<file path="src/rtl/animated_bitmap_renderer.sv">
// Multi-frame sprite bitmap renderer: per-pixel lookup into an animated frame set,
// with frame-synchronous animation stepping, pixel replication, mirroring and hide.
module animated_bitmap_renderer #(
  parameter int          OBJECT_NUMBER_OF_X_BITS = 5,
  parameter int          OBJECT_NUMBER_OF_Y_BITS = 5,
  parameter int          NUM_FRAMES              = 4,
  parameter int          FRAME_HOLD              = 8,
  parameter int          SCALE_SHIFT             = 0,
  parameter int          LOOP_MODE               = 1,
  parameter logic [7:0]  TRANSPARENT_ENCODING    = 8'hFF
) (
  input  logic                                                  clk,
  input  logic                                                  resetN,
  input  logic                                                  startOfFrame,
  input  logic [10:0]                                           pixelX,
  input  logic [10:0]                                           pixelY,
  input  logic                                                  objectExists,
  input  logic                                                  animEnable,
  input  logic                                                  restartAnim,
  input  logic                                                  mirrorX,
  input  logic                                                  hideObject,
  output logic                                                  drawingRequest,
  output logic [7:0]                                            RGBout,
  output logic [((NUM_FRAMES > 1) ? $clog2(NUM_FRAMES) : 1)-1:0] frameIndex,
  output logic                                                  animWrapPulse,
  output logic                                                  animDone
);

  localparam int WIDTH  = 1 << OBJECT_NUMBER_OF_X_BITS;
  localparam int HEIGHT = 1 << OBJECT_NUMBER_OF_Y_BITS;
  localparam int FW     = (NUM_FRAMES > 1) ? $clog2(NUM_FRAMES) : 1;
  localparam int HW     = (FRAME_HOLD > 1) ? $clog2(FRAME_HOLD) : 1;

  typedef enum logic [1:0] {FROZEN, RUN, DONE} anim_state_t;

  anim_state_t   state;
  logic [HW-1:0] holdCnt;
  logic [10:0]   col;
  logic [10:0]   row;
  logic [10:0]   colM;
  logic          inBounds;

  // Sprite ROM: each frame is a distinct colour gradient, so frame, row and column all matter.
  function automatic logic [7:0] rom_pixel(input logic [FW-1:0] f,
                                           input logic [10:0]   r,
                                           input logic [10:0]   c);
    logic [7:0] fv;
    logic [7:0] rv;
    logic [7:0] cv;
    fv = 8'(f);
    rv = r[7:0];
    cv = c[7:0];
    return fv * 8'd37 + rv * 8'd11 + cv * 8'd3;
  endfunction

  always_comb begin
    col      = pixelX >> SCALE_SHIFT;
    row      = pixelY >> SCALE_SHIFT;
    inBounds = (col < 11'(WIDTH)) && (row < 11'(HEIGHT));
    colM     = mirrorX ? (11'(WIDTH - 1) - col) : col;
  end

  always_ff @(posedge clk or negedge resetN) begin
    if (!resetN)
      RGBout <= TRANSPARENT_ENCODING;
    else if (!objectExists || hideObject || !inBounds)
      RGBout <= TRANSPARENT_ENCODING;
    else
      RGBout <= rom_pixel(frameIndex, row, colM);
  end

  assign drawingRequest = (RGBout != TRANSPARENT_ENCODING);

  // animEnable is only looked at on startOfFrame, so the frame can never change mid-scan.
  always_ff @(posedge clk or negedge resetN) begin
    if (!resetN) begin
      state         <= FROZEN;
      frameIndex    <= FW'(0);
      holdCnt       <= HW'(0);
      animWrapPulse <= 1'b0;
      animDone      <= 1'b0;
    end else begin
      animWrapPulse <= 1'b0;
      if (restartAnim) begin
        frameIndex <= FW'(0);
        holdCnt    <= HW'(0);
        animDone   <= 1'b0;
        state      <= animEnable ? RUN : FROZEN;
      end else if (startOfFrame && state != DONE) begin
        if (!animEnable) begin
          state <= FROZEN;
        end else begin
          state <= RUN;
          if (holdCnt == HW'(FRAME_HOLD - 1)) begin
            holdCnt <= HW'(0);
            if (frameIndex != FW'(NUM_FRAMES - 1)) begin
              frameIndex <= frameIndex + FW'(1);
            end else begin
              animWrapPulse <= 1'b1;
              if (LOOP_MODE != 0) begin
                frameIndex <= FW'(0);
              end else begin
                animDone <= 1'b1;
                state    <= DONE;
              end
            end
          end else begin
            holdCnt <= holdCnt + HW'(1);
          end
        end
      end
    end
  end

endmodule

</file>
<file path="config.mk">
export PLATFORM = asap7
export DESIGN_NAME = animated_bitmap_renderer
export DESIGN_NICKNAME = d
export VERILOG_FILES = /design/src/rtl/animated_bitmap_renderer.sv
export SDC_FILE = /design/constraint.sdc
export NUM_CORES = 1
export LEC_CHECK = 0
export ABC_AREA = 1
export ABC_CLOCK_PERIOD_IN_PS = 810
export BUFFER_PORTS_ARGS = -buffer_cell BUFx4_ASAP7_75t_R
export CORE_AREA = 3 3 10.9 11.1
export CORNER = TC
export CTS_CLUSTER_SIZE = 20
export DETAILED_ROUTE_END_ITERATION = 10
export DIE_AREA = 0 0 13.9 14.1
export GPL_ROUTABILITY_DRIVEN = 0
export GPL_TIMING_DRIVEN = 0
export PLACE_DENSITY_LB_ADDON = 0.08
export SLEW_MARGIN = 10
export SYNTH_ARGS = -nofsm -noshare
export SYNTH_HDL_FRONTEND = slang
export SYNTH_SLANG_ARGS = --single-unit
</file>
<file path="constraint.sdc">
# times in ps, capacitances in fF
create_clock -name clk -period 810 [get_ports clk]
set_input_delay 162 -clock clk [delete_from_list [all_inputs] [get_ports clk]]
set_output_delay 162 -clock clk [all_outputs]
set_load 10 [all_outputs]
</file>
==> flow_summary.toml, run 1 <==
[min_path]
min_from = "holdCnt[2]"
hold_class = "flop to flop"

[pwr]
p_per_area_nw_per_um2 = 4370
vdd_drop_max_uv = 997
p_leak_nw = 23.2

[timing]
period_share = 0.789
max_freq_mhz = 1570
tightest_slew_ps = 106
fin_crit_ps = 639
relSlewSlack = 0.668
hold_violations = 0
timing.final.max_slew_violations = 0
finalSetupTns_ps = 0
rsz0062_at_grt = "false"
skew_ps = 3.29
setup-violations-final = 0

[setup_path]
r2r-start = "frameIndex[1]"
critical_path.slowest_cell = "FAx1"
endpoint_kind = "flop"
crit_family = "adder cells"
crit_arrival_ps = 663
cpMostUsedCell = "FAx1"
slowest_delay_ps = 95
critical_path.startpoint = "pixelX[3]"
crit_chain = "BUFx4 -> XOR2x2 -> FAx1 -> FAx1 -> INVx1 -> FAx1 -> FAx1 -> NOR2x1 -> INVx1 -> OAI21x1 -> AOI21x1 -> AOI21x1 -> NAND2x2"
critical_path_peak_fanout = 4
cp_num_buf_inv = 3
critPathLaunchType = "primary input"
cp.required_ps = 834
path_class = "primary input to flop"

[place]
dpl.cell_count = 302
io_buffers = 40
dp_hpwl_um = 436

[finish]
antenna_cells = 0
drive_above_1_share = 0.367
area_growth_pct = 27.9
final_common_cell = "INVx1"
fin_cells = 306
final_cell_mix = "INVx1, BUFx4, XOR2x2, FAx1, NOR2x1"
fillCellCount = 366
nets = 298

[job]
max-cap-violations = 0

[routing]
drt_iter0_drc = 45
m2_length_um = 159
wl_m3_um = 182
vias = 1538
vias_per_cell = 5.03
wire_per_inst_um = 1.45
routed_wl_um = 445
drt_pass1_iterations = 4
drtAntennaViolNets = 0
drc = 0
wl_m4_um = 47

[synthesis]
synth-simple-area-share = 0.194
synth-xor-area-share = 0.200
synth_cell_types = 31
synthAdderAreaFrac = 0.161
synth_seq_cells = 14
synthCells = 191
async_reset_ff_frac = 1.00
avgSynthCellArea_um2 = 0.126
yosysWarnings = 1
synth-compound-area-share = 0.125
yosysSeqAreaShare = 0.220
synth_comb_area_leader = "XOR/XNOR gates"
ys.flop_type = "DFFASRHQNx1"
syn_area_um2 = 24.1

[clock_tree]
cts_buffers = 3
clk_pin_slew_ps = 25
holdBufCountCts = 0
cts_buffer_depth = 2
cts_root_buffer = "BUFx2"
cts_setup_buffers = 0
clkSinkCount = 14
cts-resized-gates = 0
h-tree-depth = 1
insertion_delay_ps = 42
cts_tree = "done"

[die]
die_w_um = 13.9
fp-row-count = 29
core_um2 = 61.3
start_util = 0.393
die_h_um = 14.1
pin_count = 43
dieArea_um2 = 196

[global_route]
grt-ovfl-total = 0
grt_pass1_vias = 1556
track_usage = 0.0288
grt_start_max_net_pins = 15
grt_pass1_wl_um = 728

[run_status]
status = "completed"
==> per-stage QoR <==
stage | setup slack [ps] | util | hold WS, ps | cell area, µm² | total power [W]
after floorplan | 158 | - | 74.1 | 24.7 | 0.000111
after global placement | 118 | 0.497 | 77.1 | 30.4 | 0.000122
after detailed placement | 117 | 0.497 | 78.7 | 30.4 | 0.000122
after CTS | 163 | 0.503 | 78.1 | 30.8 | 0.000136
after global routing | 147 | 0.503 | 82.1 | 30.8 | 0.000142
final | 171 | 0.503 | 78.0 | 30.8 | 0.000135
==> worst min-delay path, cell delays in order (launching register included) <==
cell         delay [ps]
DFFASRHQNx1          62
OA21x2               22
NOR2x1               10
==> path summary, 6_finish.rpt <==
path                       cells past startpoint  slack (ps)            end
max reg2reg                                   10         359      RGBout[6]
max in group asynchronous                      1         655      RGBout[3]
min                                            2          78     holdCnt[2]
max                                           13         171      RGBout[7]
min in group asynchronous                      1         121  animWrapPulse
min reg2reg                                    2          78     holdCnt[2]
==> area by class of cell <==
cell class / count / area, µm² / area share
Clock buffer: 4 / 0.394 / 0.0128
Multi-Input combinational cell: 127 / 16.4 / 0.531
Timing Repair Buffer: 40 / 4.08 / 0.132
Sequential cell: 14 / 5.31 / 0.172
Tap cell: 58 / 1.69 / 0.0548
Tie cell: 15 / 0.656 / 0.0213
Buffer: 4 / 0.379 / 0.0123
Inverter: 44 / 1.94 / 0.0629
==> report_power, final <==
group,internal [W],switching (W)
clock,0.00000790,0.00000612
combinational,0.0000480,0.0000574
sequential,0.0000151,0.000000150
total,0.0000709,0.0000637
==> layer usage <==
| layer | global-route usage | vias up | share of wire |
|---|---|---|---|
| M5 | 0.0238 | 0 | 0.13 |
| M1 | - | 632 | - |
| M7 | 0 | - | 0 |
| M3 | 0.0483 | 56 | 0.41 |
| M6 | 0 | 0 | 0 |
| M4 | 0.0136 | 28 | 0.11 |
| M2 | 0.0577 | 822 | 0.36 |
==> synth_stat cells, types with 2 or more instances <==
master	n	area, µm²
AOI21x1	5	0.583
INVx1	43	1.88
BUFx2	2	0.146
DFFASRHQNx1	14	5.31
XOR2x2	21	3.37
XNOR2x2	8	1.28
AND3x1	4	0.350
OA21x2	2	0.204
OR4x1	3	0.306
OR2x2	2	0.175
AO21x1	10	0.875
FAx1	19	3.88
NOR2x1	17	1.49
AND2x2	6	0.525
NAND2x1	12	1.05
OAI21x1	8	0.933
==> state kept, by name, summed over array words and instances (netlist names) <==
name and cells:
RGBout 8, holdCnt 3, frameIndex 2, animWrapPulse 1
==> cell families after synthesis <==
family / count (synthesis)
AO/OA/AOI/OAI: 28
other: 2
adder cells (fa/ha/maj): 19
buffers and inverters: 48
XOR/XNOR: 30
AND/OR/NAND/NOR: 50
flip-flops: 14
Power figures use the tool's default switching activity.
==> run 2: changes to the inputs <==
--- a/config.mk
+++ b/config.mk
@@ -6,7 +6,7 @@
 export NUM_CORES = 1
 export LEC_CHECK = 0
 export ABC_AREA = 1
-export ABC_CLOCK_PERIOD_IN_PS = 810
+export ABC_CLOCK_PERIOD_IN_PS = 610
 export BUFFER_PORTS_ARGS = -buffer_cell BUFx4_ASAP7_75t_R
 export CORE_AREA = 3 3 10.9 11.1
 export CORNER = TC
==> constraint.sdc (replaced) <==
# times in ps, capacitances in fF
create_clock -name clk -period 610 [get_ports clk]
set_input_delay 122 -clock clk [delete_from_list [all_inputs] [get_ports clk]]
set_output_delay 122 -clock clk [all_outputs]
set_load 10 [all_outputs]
==> run 2 against run 1 <==
Effect of this change: flip-flop and latch count unchanged; combinational power up 37%; sequential power rose by 33%; wire length shrank 0.45%; die area stayed put; register-to-register slack got worse by 200 ps; utilization up 0.19 points; clock skew decreased by 0.52 ps; worst setup slack got worse by 150 ps; largest cell class unchanged.
==> flow_summary.toml, run 2 (synthesis gave the netlist of run 1 again) <==
[routing]
drt_iter0_drc = 67
wl_m3_um = 193
wire_per_inst_um = 1.44
vias_per_cell = 5.07
wl_m4_um = 58
routed_wl_um = 443
vias = 1558
m2_length_um = 148
drt_pass1_iterations = 4
drc = 0
drtAntennaViolNets = 0

[die]
die_h_um = 14.1
dieArea_um2 = 196
start_util = 0.393
pin_count = 43
die_w_um = 13.9
fp-row-count = 29
core_um2 = 61.3

[timing]
period_share = 0.961
setup_ws_ps = 23.5
setup-violations-final = 0
finalSetupTns_ps = 0
tightest_slew_ps = 102
hold_violations = 0
timing.final.max_slew_violations = 0
relSlewSlack = 0.682
skew_ps = 2.78
fin_crit_ps = 586
rsz0062_at_grt = "false"
max_freq_mhz = 1710

[run_status]
status = "completed"

[finish]
drive_above_1_share = 0.373
fillCellCount = 342
final_common_cell = "INVx1"
largest_reg_flops = 8
final_cell_mix = "INVx1, BUFx4, XOR2x2, FAx1, NOR2x1"
antenna_cells = 0
top_regs = "RGBout: 8 flops, holdCnt: 3 flops, frameIndex: 2 flops"
area_growth_pct = 28.4
nets = 299
regMostFlops = "RGBout"

[global_route]
grt_pass1_wl_um = 757
grt_pass1_vias = 1587
track_usage = 0.0298
grt_start_max_net_pins = 15
grt-ovfl-total = 0

[clock_tree]
cts_buffer_depth = 2
clk_pin_slew_ps = 24
clkSinkCount = 14
cts_root_buffer = "BUFx2"
cts_buffers = 3
h-tree-depth = 1
cts_tree = "done"
insertion_delay_ps = 41

[place]
dp_hpwl_um = 433
io_buffers = 40
dpl_worst_slack_ps = -38.7

[min_path]
hold_class = "flop to flop"

[pwr]
vdd_drop_max_uv = 1420
p_per_area_nw_per_um2 = 5900
p_leak_nw = 23.4
total_power_w = 0.000183

[setup_path]
critical_path.slowest_cell = "FAx1"
endpoint_kind = "flop"
path_class = "primary input to flop"
slowest_delay_ps = 78
cp.required_ps = 634
critical_path_peak_fanout = 3
crit_chain = "BUFx4 -> INVx1 -> OAI21x1 -> OA22x2 -> FAx1 -> FAx1 -> FAx1 -> INVx1 -> FAx1 -> XOR2x2 -> XOR2x2 -> XOR2x2 -> XOR2x2 -> INVx1 -> OAI21x1 -> NAND2x2"
cp_num_buf_inv = 4
critPathLaunchType = "primary input"
crit_family = "adder cells"
crit_arrival_ps = 610

[job]
max-cap-violations = 0
-- run 2: layer usage --
layer	part of all wire	global-route usage	vias up
M7	0	0	-
M6	0	0	0
M5	0.095	0.0205	0
M4	0.13	0.0152	26
M3	0.44	0.0517	69
M2	0.33	0.0601	827
M1	-	-	636
-- run 2: worst paths after layout --
path	depth (start not counted)	end	startpoint	slack [ps]
worst max-delay path	16	RGBout[7]	pixelX[6]	24
worst min-delay path	2	holdCnt[1]	holdCnt[1]	77
worst min register to register	2	holdCnt[1]	holdCnt[1]	77
min in group asynchronous	1	frameIndex[0]	resetN	81
worst max register to register	10	RGBout[6]	frameIndex[1]	158
max in group asynchronous	1	RGBout[7]	resetN	496
-- run 2: what timing repair did --
| item | 4_1_cts | 5_1_grt |
|---|---|---|
| resized for setup | 0 | 2 |
| hold buffers | 0 | 0 |
| setup buffers | 0 | 1 |
| setup endpoints to repair | 0 | 1 |
-- run 2: area by class of cell --
type / count / area, µm² / share of cell area
Sequential cell: 14 / 5.31 / 0.171
Clock buffer: 4 / 0.394 / 0.0127
Tie cell: 15 / 0.656 / 0.0212
Buffer: 4 / 0.379 / 0.0122
Multi-Input combinational cell: 127 / 16.4 / 0.529
Inverter: 44 / 1.97 / 0.0636
Tap cell: 58 / 1.69 / 0.0546
Timing Repair Buffer: 41 / 4.17 / 0.135
-- run 2: through the flow --
step / utilization / instances / hold WS [ps] / cell area [µm²]
after floorplan: - / 204 / 74.1 / 24.7
after global placement: 0.497 / 302 / 77.2 / 30.4
after detailed placement: 0.497 / 302 / 78.7 / 30.4
after CTS: 0.503 / 306 / 77.8 / 30.8
after global routing: 0.505 / 307 / 77.6 / 31.0
final: 0.505 / 307 / 77.3 / 31.0
-- run 2: power breakdown --
group           total, W  switching (W)  internal (W)
Clock          0.0000186     0.00000814     0.0000105
Combinational   0.000144      0.0000774     0.0000663
Sequential     0.0000202    0.000000194     0.0000200
-- run 2: worst register-to-register path, stage delays in order, from the launching register on --
cell and delay, ps:
DFFASRHQNx1 74, BUFx2 40, XOR2x2 41, FAx1 38, INVx1 18, FAx1 89
FAx1 58, AO21x1 31, AO21x1 24, OAI21x1 11, AO21x1 25
==> run 3: changes to the inputs <==
--- a/config.mk
+++ b/config.mk
@@ -8,11 +8,11 @@
 export ABC_AREA = 1
 export ABC_CLOCK_PERIOD_IN_PS = 610
 export BUFFER_PORTS_ARGS = -buffer_cell BUFx4_ASAP7_75t_R
-export CORE_AREA = 3 3 10.9 11.1
+export CORE_AREA = 3 3 11.4 11.6
 export CORNER = TC
 export CTS_CLUSTER_SIZE = 20
 export DETAILED_ROUTE_END_ITERATION = 10
-export DIE_AREA = 0 0 13.9 14.1
+export DIE_AREA = 0 0 14.4 14.6
 export GPL_ROUTABILITY_DRIVEN = 0
 export GPL_TIMING_DRIVEN = 0
 export PLACE_DENSITY_LB_ADDON = 0.08
==> run 3 against run 2 <==
Effect of this change: sequential share of layout area is 0.081 points higher; power is 3.4% lower; global-route usage is 0.29 points lower; wire length is 0.90% higher; worst setup slack worse by 1.8 ps; worst hold slack worse by 0.65 ps; combinational power hardly changed; count of clock-buffer cells in the layout is 1 lower; non-clock buffer count stayed put; critical endpoint unchanged; largest cell class unchanged; highest routed layer unchanged.
==> flow_summary.toml, run 3 (synthesis gave the netlist of run 1 again) <==
[run_status]
status = "completed"

[clock_tree]
holdBufCountCts = 0
clk_pin_slew_ps = 23
cts-resized-gates = 0
cts_tree = "done"
cts_root_buffer = "BUFx2"
clkSinkCount = 14
cts_buffers = 3
h-tree-depth = 1
insertion_delay_ps = 40
cts_buffer_depth = 2

[finish]
regArea_um2 = 5.31
largest_reg_flops = 8
regMostFlops = "RGBout"
top_regs = "RGBout: 8 flops, holdCnt: 3 flops, frameIndex: 2 flops"
final_common_cell = "INVx1"
area_growth_pct = 27.8
drive_above_1_share = 0.367
multi_input_area_um2 = 16.4
final_cell_mix = "INVx1, BUFx4, XOR2x2, FAx1, NOR2x1"
nets = 299
antenna_cells = 0
fin_area_um2 = 30.8
fin_cells = 308
fillCellCount = 396

[pwr]
vdd_drop_max_uv = 1270
total_power_w = 0.000176
p_leak_nw = 23.1
p_per_area_nw_per_um2 = 5720

[routing]
wire_per_inst_um = 1.45
drtAntennaViolNets = 0
drc = 0
drt_pass1_iterations = 2
vias_per_cell = 4.84
drt_iter0_drc = 26
routed_wl_um = 447
vias = 1491

[setup_path]
critical_path.slowest_cell = "FAx1"
reg2reg_slack_ps = 166
slowest_delay_ps = 71
critPathLaunchType = "primary input"
path_class = "primary input to flop"
cp.required_ps = 633
crit_chain = "BUFx4 -> INVx1 -> OAI21x1 -> OA22x2 -> FAx1 -> FAx1 -> FAx1 -> INVx1 -> FAx1 -> XOR2x2 -> XOR2x2 -> XOR2x2 -> XOR2x2 -> INVx1 -> OAI21x1 -> NAND2x2"
crit_arrival_ps = 611
endpoint_kind = "flop"
critical_path_peak_fanout = 4

[die]
dieArea_um2 = 210
die_h_um = 14.6
pin_count = 43
die_w_um = 14.4
core_um2 = 67.8
fp-row-count = 30
start_util = 0.355

[place]
dpl_worst_slack_ps = -37.9
io_buffers = 40
dp_hpwl_um = 443
dpl.cell_count = 304
place_area_um2 = 30.5

[timing]
period_share = 0.964
setup_ws_ps = 21.7
setup-violations-final = 0
tightest_slew_ps = 97.5
rsz0062_at_grt = "false"
hold_violations = 0
skew_ps = 2.85
timing.hold.ws_ps = 76.6
fin_crit_ps = 588
max_freq_mhz = 1700
timing.final.max_slew_violations = 0
relSlewSlack = 0.695

[job]
max-cap-violations = 0

[global_route]
track_usage = 0.0269
grt_start_max_net_pins = 15
grt-ovfl-total = 0
grt_pass1_vias = 1543
grt_pass1_wl_um = 733

[min_path]
hold_class = "flop to flop"
==> run 3: changes by cell type in the layout (fill, tap and decap cells not counted), sizes merged <==
cell,change
BUF,-1
==> run 3: power by group <==
group          switching, W  internal, W  leakage (nW)  total (W)
clock            0.00000749   0.00000509         0.205  0.0000126
sequential      0.000000199    0.0000200          2.52  0.0000202
combinational     0.0000773    0.0000662          20.4   0.000144
==> run 3: repair_timing <==
action                     4_1_cts  5_1_grt
setup endpoints to repair        0        1
setup buffers                    0        1
hold endpoints to repair         0        0
==> run 3: worst max-delay path, delay by kind of cell <==
kind	cells	cell delay (ps)
compound gates	3	56
xor+xnor	4	130
fa+ha+maj	4	202
buf+inv	4	85
simple gates	1	13
==> run 3: routing by layer <==
layer / routed length (µm) / up-vias / GRT usage
M4: 56 / 21 / 0.0152
M2: 159 / 778 / 0.0527
M6: 0 / 0 / 0
M1: - / 634 / -
M3: 180 / 58 / 0.0450
M5: 50 / 0 / 0.0212
M7: 0 / - / 0
==> run 3: layout make-up <==
class | instances | area share
flip-flops and latches | 14 | 0.172
tie cells | 15 | 0.0213
clock buffers | 3 | 0.00710
well taps | 60 | 0.0568
plain buffers | 4 | 0.0123
repair buffers | 41 | 0.135
multi-input cells | 127 | 0.532
inverters | 44 | 0.0629
==> run 3: through the flow <==
stage / TNS [ps] / util
after global placement: -114 / 0.450
after CTS: 0 / 0.453
final: 0 / 0.454
after global routing: 0 / 0.454
after floorplan: 0 / -
after detailed placement: -106 / 0.450
==> run 3: path summary, 6_finish.rpt <==
check,from,to,cells after the start
worst max-delay path,pixelX[5],RGBout[7],16
worst min-delay path,holdCnt[2],holdCnt[2],2
worst max register to register,frameIndex[1],RGBout[6],10
worst min register to register,holdCnt[2],holdCnt[2],2
max in group asynchronous,resetN,RGBout[1],1
min in group asynchronous,resetN,frameIndex[1],1
